**config.mk**
```make
export PLATFORM = ihp-sg13g2
export DESIGN_NAME = mul_job_sequencer
export DESIGN_NICKNAME = d
export VERILOG_FILES = /design/src/rtl/mul_job_sequencer.sv
export SDC_FILE = /design/constraint.sdc
export NUM_CORES = 1
export LEC_CHECK = 0
export ABC_CLOCK_PERIOD_IN_PS = 2400
export BUFFER_PORTS_ARGS = -buffer_cell sg13g2_buf_4
export CAP_MARGIN = 30
export CORE_ASPECT_RATIO = 1.2
export CORE_MARGIN = 22
export CORE_UTILIZATION = 53
export CTS_CLUSTER_SIZE = 5
export DETAILED_ROUTE_END_ITERATION = 8
export GPL_TIMING_DRIVEN = 0
export HOLD_SLACK_MARGIN = 0.03
export PLACE_DENSITY = 0.84
export SKIP_CTS_REPAIR_TIMING = 1
export SYNTH_ARGS = -nofsm -noshare
export SYNTH_HDL_FRONTEND = slang
export SYNTH_SLANG_ARGS = --single-unit
```
**constraint.sdc**
```tcl
create_clock -name clk -period 2.4 [get_ports clk]
set_clock_uncertainty 0.05 [all_clocks]
set_input_delay 0.48 -clock clk [delete_from_list [all_inputs] [get_ports clk]]
set_output_delay 0.48 -clock clk [all_outputs]
set_load 0.05 [all_outputs]
```
**src/rtl/mul_job_sequencer.sv**
```systemverilog
`default_nettype none
// ============================================================================
// Module   : mul_job_sequencer
// Brief    : Queues operand pairs, issues one job at a time to a shift-add
//            multiplier, captures the product and flags a missing completion.
// Revision : 1.0
// ============================================================================
module mul_job_sequencer #(
    parameter int N       = 8,
    parameter int DEPTH   = 4,
    parameter int TIMEOUT = 4 * N
) (
    input  logic             clk,
    input  logic             reset,
    input  logic             in_valid,
    output logic             in_ready,
    input  logic [N-1:0]     in_b,
    input  logic [N-1:0]     in_q,
    output logic             mul_start,
    output logic [N-1:0]     mul_b,
    output logic [N-1:0]     mul_q,
    input  logic             mul_stop,
    input  logic [2*N-1:0]   mul_a,
    output logic             out_valid,
    input  logic             out_ready,
    output logic [2*N-1:0]   out_p,
    output logic             busy,
    output logic             err_timeout
);

    localparam int c_AW = $clog2(DEPTH);
    localparam int c_CW = $clog2(TIMEOUT + 1);

    localparam logic [c_AW:0]   c_PTR_ONE = (c_AW + 1)'(1);
    localparam logic [c_CW-1:0] c_CNT_ONE = c_CW'(1);
    localparam logic [c_CW-1:0] c_TO_LAST = c_CW'(TIMEOUT - 1);

    localparam logic [2:0] c_S_IDLE   = 3'd0;
    localparam logic [2:0] c_S_LAUNCH = 3'd1;
    localparam logic [2:0] c_S_GUARD  = 3'd2;
    localparam logic [2:0] c_S_WAIT   = 3'd3;
    localparam logic [2:0] c_S_HOLD   = 3'd4;
    localparam logic [2:0] c_S_FAULT  = 3'd5;

    logic [2*N-1:0]  r_mem [DEPTH];
    logic [c_AW:0]   r_wr_ptr;
    logic [c_AW:0]   r_rd_ptr;
    logic [2:0]      r_state;
    logic [2:0]      w_state_nxt;
    logic [c_CW-1:0] r_cnt;
    logic [N-1:0]    r_mul_b;
    logic [N-1:0]    r_mul_q;
    logic [2*N-1:0]  r_out_p;
    logic            r_err;

    logic            w_empty;
    logic            w_full;
    logic            w_push;
    logic            w_pop;
    logic            w_capture;
    logic            w_set_err;
    logic [2*N-1:0]  w_head;

    // Extra pointer bit distinguishes full from empty when the indices match.
    assign w_empty = (r_wr_ptr == r_rd_ptr);
    assign w_full  = (r_wr_ptr[c_AW] != r_rd_ptr[c_AW]) &&
                     (r_wr_ptr[c_AW-1:0] == r_rd_ptr[c_AW-1:0]);
    assign w_push  = in_valid && in_ready;
    assign w_head  = r_mem[r_rd_ptr[c_AW-1:0]];

    assign in_ready    = !w_full && (r_state != c_S_FAULT);
    assign mul_start   = (r_state == c_S_LAUNCH);
    assign out_valid   = (r_state == c_S_HOLD);
    assign busy        = (r_state != c_S_IDLE);
    assign mul_b       = r_mul_b;
    assign mul_q       = r_mul_q;
    assign out_p       = r_out_p;
    assign err_timeout = r_err;

    always_ff @(posedge clk) begin
        if (w_push) begin
            r_mem[r_wr_ptr[c_AW-1:0]] <= {in_b, in_q};
        end
    end

    always_ff @(posedge clk or posedge reset) begin
        if (reset) begin
            r_state <= c_S_IDLE;
        end else begin
            r_state <= w_state_nxt;
        end
    end

    always_comb begin
        w_state_nxt = r_state;
        w_pop       = 1'b0;
        w_capture   = 1'b0;
        w_set_err   = 1'b0;
        case (r_state)
            c_S_IDLE: begin
                if (!w_empty) begin
                    w_pop       = 1'b1;
                    w_state_nxt = c_S_LAUNCH;
                end
            end
            c_S_LAUNCH: w_state_nxt = c_S_GUARD;
            // A stop left high by the previous job is not trusted here.
            c_S_GUARD:  w_state_nxt = c_S_WAIT;
            c_S_WAIT: begin
                if (mul_stop) begin
                    w_capture   = 1'b1;
                    w_state_nxt = c_S_HOLD;
                end else if (r_cnt == c_TO_LAST) begin
                    w_set_err   = 1'b1;
                    w_state_nxt = c_S_FAULT;
                end
            end
            c_S_HOLD: begin
                if (out_ready) begin
                    if (!w_empty) begin
                        w_pop       = 1'b1;
                        w_state_nxt = c_S_LAUNCH;
                    end else begin
                        w_state_nxt = c_S_IDLE;
                    end
                end
            end
            c_S_FAULT:  w_state_nxt = c_S_FAULT;
            default:    w_state_nxt = c_S_IDLE;
        endcase
    end

    always_ff @(posedge clk or posedge reset) begin
        if (reset) begin
            r_wr_ptr <= '0;
            r_rd_ptr <= '0;
            r_cnt    <= '0;
            r_mul_b  <= '0;
            r_mul_q  <= '0;
            r_out_p  <= '0;
            r_err    <= 1'b0;
        end else begin
            if (w_push) begin
                r_wr_ptr <= r_wr_ptr + c_PTR_ONE;
            end
            if (w_pop) begin
                r_rd_ptr <= r_rd_ptr + c_PTR_ONE;
                r_mul_b  <= w_head[2*N-1:N];
                r_mul_q  <= w_head[N-1:0];
            end
            if (r_state == c_S_GUARD) begin
                r_cnt <= '0;
            end else if (r_state == c_S_WAIT) begin
                r_cnt <= r_cnt + c_CNT_ONE;
            end
            if (w_capture) begin
                r_out_p <= mul_a;
            end
            if (w_set_err) begin
                r_err <= 1'b1;
            end
        end
    end

endmodule
`default_nettype wire

```
==> impl_metrics.csv, run 1 <==
group,metric,value,unit
status,status,"complete, but fails checks",
status,violations,"max-fanout violations",
floorplanning,core,16500,um2
drt,totalWireLength,15700,um
drt,drc,0,
yosys,syn-cell-area,8880,um2
timing,clock.fmax,446,MHz
timing,rsz0062_at_grt,"false",
drt,ant_nets,0,
drt,drtIter0Drc,110,
yosys,yosysTopAreaCell,"dfrbpq_1",
yosys,synth_top_cell_area_share,61.8,%
timing,report.final.hold_viol_count,0,
yosys,seq_area_frac_synth,61.8,%
floorplanning,fp.dieW,162,um
setup_path,critPathMaxFanout,8,
final_layout,num_antenna_cells,0,
floorplanning,die_h,186,um
run,drv_cap,0,
clocking,cts-root-buf,"buf_8",
setup_path,reg2regPathDepth,9,
clocking,htree_num_levels,4,
setup_path,critPathLaunchType,"register",
final_layout,nNetsFinal,535,
clocking,tritoncts,"done",
global_route,grt_pass1_wl,23300,um
floorplanning,nWellTaps,0,
timing,drv_fanout,1,
floorplanning,io-pin-count,74,
final_layout,seqCellArea,5490,um2
setup_path,crit_path_end,"r_mem[1][13]$_DFFE_PP_",
yosys,synth_most_common_cell,"dfrbpq_1",
timing,setup_tns,0,ps
power_and_ir_drop,peakVddDrop,0.0127,V
global_route,overflow,0,
final_layout,multi_input_area,3150,um2
timing,report.final.slew_viol_count,0,
clocking,cts.path.max_buffers,2,
setup_path,reg2reg_from,"r_rd_ptr[1]$_DFFE_PP0P_",
yosys,synth_cell_types,30,
drt,drt-pass1-iter-count,4,
yosys,syn_avg_cell_area,27.9,um2
timing,max_slew_margin,78.3,%
yosys,synth-main-ff-cell,"dfrbpq_1",
timing,setup_viol,0,
final_layout,drive_gt1_share,21.0,%
timing,tightest_slew,545,ps
timing,period_share,93.5,%
power_and_ir_drop,leakagePower,0.426,uW
final_layout,fillers,684,
final_layout,syn_to_final_growth,27.6,%
drt,vias,2985,
place,dpl.hpwl,12000,um
setup_path,ff2ff_setup_slack,160,ps
floorplanning,fp-row-count,37,
min_path,hp-class,"reg -> reg",
yosys,synthTopCellsByArea,"dfrbpq_1 (62%), mux2_1 (20%), mux4_1 (6.9%)",
drt,viasPerCell,6.02,
place,place_area,10500,um2
yosys,yosys_warnings,1,
setup_path,end_kind,"register",
clocking,cts_buffers,17,
place,portBuffers,73,
setup_path,crit_path_start,"r_rd_ptr[1]$_DFFE_PP0P_",
global_route,grt_use_total,7.04,%
timing,fin_crit,2240,ps
setup_path,cp_data_required_time,2520,ps
yosys,synth_commonest_cells,"dfrbpq_1 (112), mux2_1 (96), mux4_1 (16)",
yosys,postSynthCellCount,318,
yosys,ys_ff_latch,112,
floorplanning,initial_core_util,53.8,%
setup_path,crit_arrival,2360,ps
place,gp_congestion,0.516,
floorplanning,die-area,30100,um2
power_and_ir_drop,powerDensity,750,nW/um2
final_layout,final_area,11300,um2
setup_path,critPathKind,"reg -> reg",
drt,wire_per_inst,31.6,um
setup_path,r2r-end,"r_mem[1][13]$_DFFE_PP_",
global_route,grt_antenna_before_repair,0,
clocking,worstSkewPairLatency,290,ps
global_route,grt_pass1_vias,3200,
clocking,clkSinkCount,112,
global_route,grt_max_degree,17,
clocking,clk_pin_slew,30,ps
==> stage by stage <==
step / setup slack (ps) / hold slack [ps] / utilization [%] / instances / total power [uW]
floorplan: 823 / 229 / - / 381 / 6150
global placement: 399 / 247 / 63.0 / 454 / 6870
detailed placement: 21.9 / 250 / 63.8 / 473 / 7020
CTS: 6.48 / 257 / 68.3 / 490 / 8540
global route: 46.9 / 268 / 68.6 / 496 / 8800
finish: 156 / 253 / 68.6 / 496 / 8500
==> area by class of cell <==
cell class / count / area share (%)
Multi-Input combinational cell: 187 / 27.8
Timing Repair Buffer: 98 / 11.0
Buffer: 14 / 1.92
Inverter: 4 / 0.192
Clock buffer: 17 / 6.61
Sequential cell: 112 / 48.4
Tie cell: 64 / 4.10
==> how the worst min path moves through the flow <==
stage	from	end	slack (ps)	cells past startpoint
CTS	r_cnt[4]$_DFFE_PP0P_	r_cnt[4]$_DFFE_PP0P_	260	1
finish	r_cnt[4]$_DFFE_PP0P_	r_cnt[4]$_DFFE_PP0P_	250	1
detailed placement	r_cnt[4]$_DFFE_PP0P_	r_cnt[4]$_DFFE_PP0P_	250	1
global route	r_cnt[4]$_DFFE_PP0P_	r_cnt[4]$_DFFE_PP0P_	270	2
global placement	r_wr_ptr[2]$_DFFE_PP0P_	r_wr_ptr[2]$_DFFE_PP0P_	250	1
floorplan	r_cnt[4]$_DFFE_PP0P_	r_cnt[4]$_DFFE_PP0P_	230	1
==> metal layers <==
metal / share of wire [%] / routed length, um / global-route usage [%] / up-vias
Metal5: 0 / 0 / 0 / -
Metal4: 0.95 / 148 / 0 / 0
Metal3: 43 / 6690 / 10.6 / 34
Metal2: 56 / 8820 / 18.6 / 1384
Metal1: - / - / - / 1567
==> logic make-up after synthesis <==
| kind of cell | Yosys count | synth area share (%) |
|---|---|---|
| other cells | 1 | 0.0817 |
| xor+xnor | 10 | 1.63 |
| buf+inv | 18 | 2.70 |
| simple gates | 48 | 5.39 |
| flops | 112 | 61.8 |
| compound gates | 17 | 1.96 |
| mux | 112 | 26.5 |
==> where the power goes <==
part           switching (uW)  total (uW)  internal, uW
logic                    1310        2830          1520
clock network             504        1500           997
registers                 361        4170          3810
total                    2170        8500          6330
==> cell usage in the layout (no fill, tap or decap), drive strengths merged <==
master and count:
nor2 5, tiehi 64, nand2b 4, and2 5, o21ai 8, buf 129
dfrbpq 112, inv 4, and4 1, nor2b 3, a22oi 1, nand3b 1
a21oi 3, or2 1, mux4 16, nand2 10, xnor2 6, xor2 4
nand3 4, nor4 5, and3 2, nor3 6, nand4 1, mux2 96
a21o 5
==> sequential cells by signal, indices dropped and copies added (netlist names) <==
register     flops
out_p           16
mul_b            8
err_timeout      1
r_mem           64
r_rd_ptr         3
r_wr_ptr         3
mul_q            8
r_cnt            6
r_state          3
==> worst max-delay path: stages (launching register included) <==
cell and delay [ps]:
dfrbpq_1 210, buf_16 90, buf_1 220, xnor2_1 170, and3_1 110, buf_4 90
nor4_2 450, buf_8 200, buf_1 280, mux2_1 240
Power figures use the tool's default switching activity.
==> run 2, diff against run 1 <==
- CORE_ASPECT_RATIO: 1.2 -> 1.5
==> run 2 against run 1 <==
Highest routed layer unchanged. Largest cell class unchanged. Critical path type unchanged. Sequential share of layout area decreased by 0.19 points. Global-route usage about the same. Via count down 1.6%. First-iteration DRC count increased by 24%. Sequential power about the same. The run still ends with max-fanout violations unresolved.
==> impl_metrics.csv, run 2 (synthesis gave the netlist of run 1 again) <==
group,metric,value,unit
setup_path,critPathKind,"reg -> reg",
timing,report.final.hold_viol_count,0,
timing,setup_viol,0,
place,dpl.hpwl,11600,um
clocking,tritoncts,"done",
power_and_ir_drop,comb_power_share,33.3,%
drt,dr_wl_metal3,6460,um
clocking,htree_num_levels,4,
power_and_ir_drop,leakagePower,0.410,uW
place,gp_congestion,0.535,
floorplanning,die_h,203,um
setup_path,ff2ff_setup_slack,190,ps
setup_path,cp_data_required_time,2520,ps
global_route,grt_use_total,7.00,%
setup_path,end_kind,"register",
drt,wl_metal4,257,um
clocking,cts_buffers,17,
clocking,clkSinkCount,112,
timing,tightest_slew,571,ps
floorplanning,fp-row-count,41,
final_layout,num_antenna_cells,0,
clocking,clk_pin_slew,30,ps
setup_path,reg2reg_from,"r_rd_ptr[1]$_DFFE_PP0P_",
global_route,overflow,0,
timing,drv_fanout,1,
global_route,grt_max_degree,17,
clocking,cts-root-buf,"buf_8",
power_and_ir_drop,p_switching,2130,uW
setup_path,critPathMaxFanout,8,
final_layout,final_common_cell,"dfrbpq_1",
drt,drtIter0Drc,136,
final_layout,finalCoreUtilization,69.5,%
timing,fin_crit,2210,ps
final_layout,largest_reg_flops,64,
min_path,min_delay_path_depth,1,
global_route,grt_pass1_vias,3230,
place,portBuffers,73,
clocking,cts.path.max_buffers,2,
timing,rsz0062_at_grt,"false",
place,dp_cells,474,
setup_path,r2r-end,"r_mem[2][13]$_DFFE_PP_",
global_route,grt_pass1_wl,23000,um
drt,drc,0,
final_layout,syn_to_final_growth,28.1,%
floorplanning,core,16400,um2
power_and_ir_drop,intPower,6340,uW
timing,final.setup.worst_slack,187,ps
power_and_ir_drop,peakVddDrop,0.00596,V
global_route,grt_antenna_before_repair,0,
drt,drt-pass1-iter-count,4,
final_layout,drive_gt1_share,21.0,%
power_and_ir_drop,p_seq_share,49.1,%
final_layout,fin_cells,500,
floorplanning,io-pin-count,74,
floorplanning,die-area,30300,um2
floorplanning,fp.dieW,150,um
drt,wl_metal2,8380,um
status,status,"complete, but fails checks",
clocking,worstSkewPairLatency,290,ps
min_path,hp-class,"reg -> reg",
drt,vias,2936,
status,violations,"max-fanout violations",
floorplanning,nWellTaps,0,
timing,setup_tns,0,ps
setup_path,crit_arrival,2340,ps
floorplanning,initial_core_util,54.3,%
power_and_ir_drop,powerDensity,745,nW/um2
run,drv_cap,0,
drt,wire_per_inst,30.2,um
place,post-place-ws,40.6,ps
power_and_ir_drop,clkPwrFrac,17.6,%
setup_path,reg2regPathDepth,9,
drt,viasPerCell,5.87,
timing,report.final.slew_viol_count,0,
timing,period_share,92.2,%
drt,ant_nets,0,
power_and_ir_drop,finalPower,8480,uW
timing,clock.fmax,452,MHz
setup_path,critPathLaunchType,"register",
power_and_ir_drop,swShare,25.2,%
timing,max_slew_margin,77.2,%
min_path,min_to,"r_cnt[4]$_DFFE_PP0P_",
final_layout,final_cell_mix,"dfrbpq_1 (112), mux2_1 (96), buf_4 (74), tiehi (64), buf_1 (32)",
final_layout,nNetsFinal,539,
min_path,hp-start,"r_cnt[4]$_DFFE_PP0P_",
drt,totalWireLength,15100,um
==> run 2: cell count changes in the layout (fill, tap and decap cells not counted), sizes merged <==
cell	before	now
buf	129	133
==> run 2: stage by stage <==
step | hold WS [ps] | area (um2)
floorplan | 229 | 9340
finish | 256 | 11400
global placement | 248 | 10400
global route | 269 | 11400
CTS | 260 | 11300
detailed placement | 248 | 10500
==> run 2: worst max-delay path by stage <==
stage | cells past startpoint | slack (ps) | to | start
6_report | 9 | 190 | r_mem[2][13]$_DFFE_PP_ | r_rd_ptr[1]$_DFFE_PP0P_
5_1_grt | 9 | 30 | r_mem[2][13]$_DFFE_PP_ | r_rd_ptr[1]$_DFFE_PP0P_
4_1_cts | 9 | 30 | r_mem[3][13]$_DFFE_PP_ | r_rd_ptr[1]$_DFFE_PP0P_
3_5_place_dp | 9 | 40 | r_mem[3][8]$_DFFE_PP_ | r_rd_ptr[1]$_DFFE_PP0P_
3_3_place_gp | 2 | 420 | mul_q[7]$_DFFE_PP0P_ | reset
2_1_floorplan | 1 | 820 | err_timeout$_DFFE_PP0P_ | reset
==> run 2: final cells by class <==
class / count / area, um2
clock buffers: 17 / 749
inverters: 4 / 21.8
multi-input cells: 187 / 3150
fillers: 683 / 4990
tie cells: 64 / 464
plain buffers: 14 / 218
repair buffers: 102 / 1290
flip-flops and latches: 112 / 5490
==> run 2: metal layers <==
metal	up-vias	share of wire (%)	global-route usage, %
Metal5	-	0	0
Metal4	0	1.7	0.105
Metal3	35	43	10.5
Metal1	1568	-	-
Metal2	1333	55	18.2
==> run 2: critical path, cell delays in order, from the launching register on <==
cell      delay [ps]
dfrbpq_1         210
buf_16            90
buf_1            230
xnor2_1          160
and3_1           110
buf_4             90
nor4_2           470
buf_8            200
buf_1            250
mux2_1           230
==> run 2: power groups by stage <==
stage | combinational, uW | sequential (uW) | clock (uW)
finish | 2820 | 4160 | 1490
global placement | 2720 | 4160 | 0
detailed placement | 2820 | 4190 | 0
global route | 3020 | 4240 | 1570
CTS | 2840 | 4170 | 1510
floorplan | 1640 | 4500 | 0
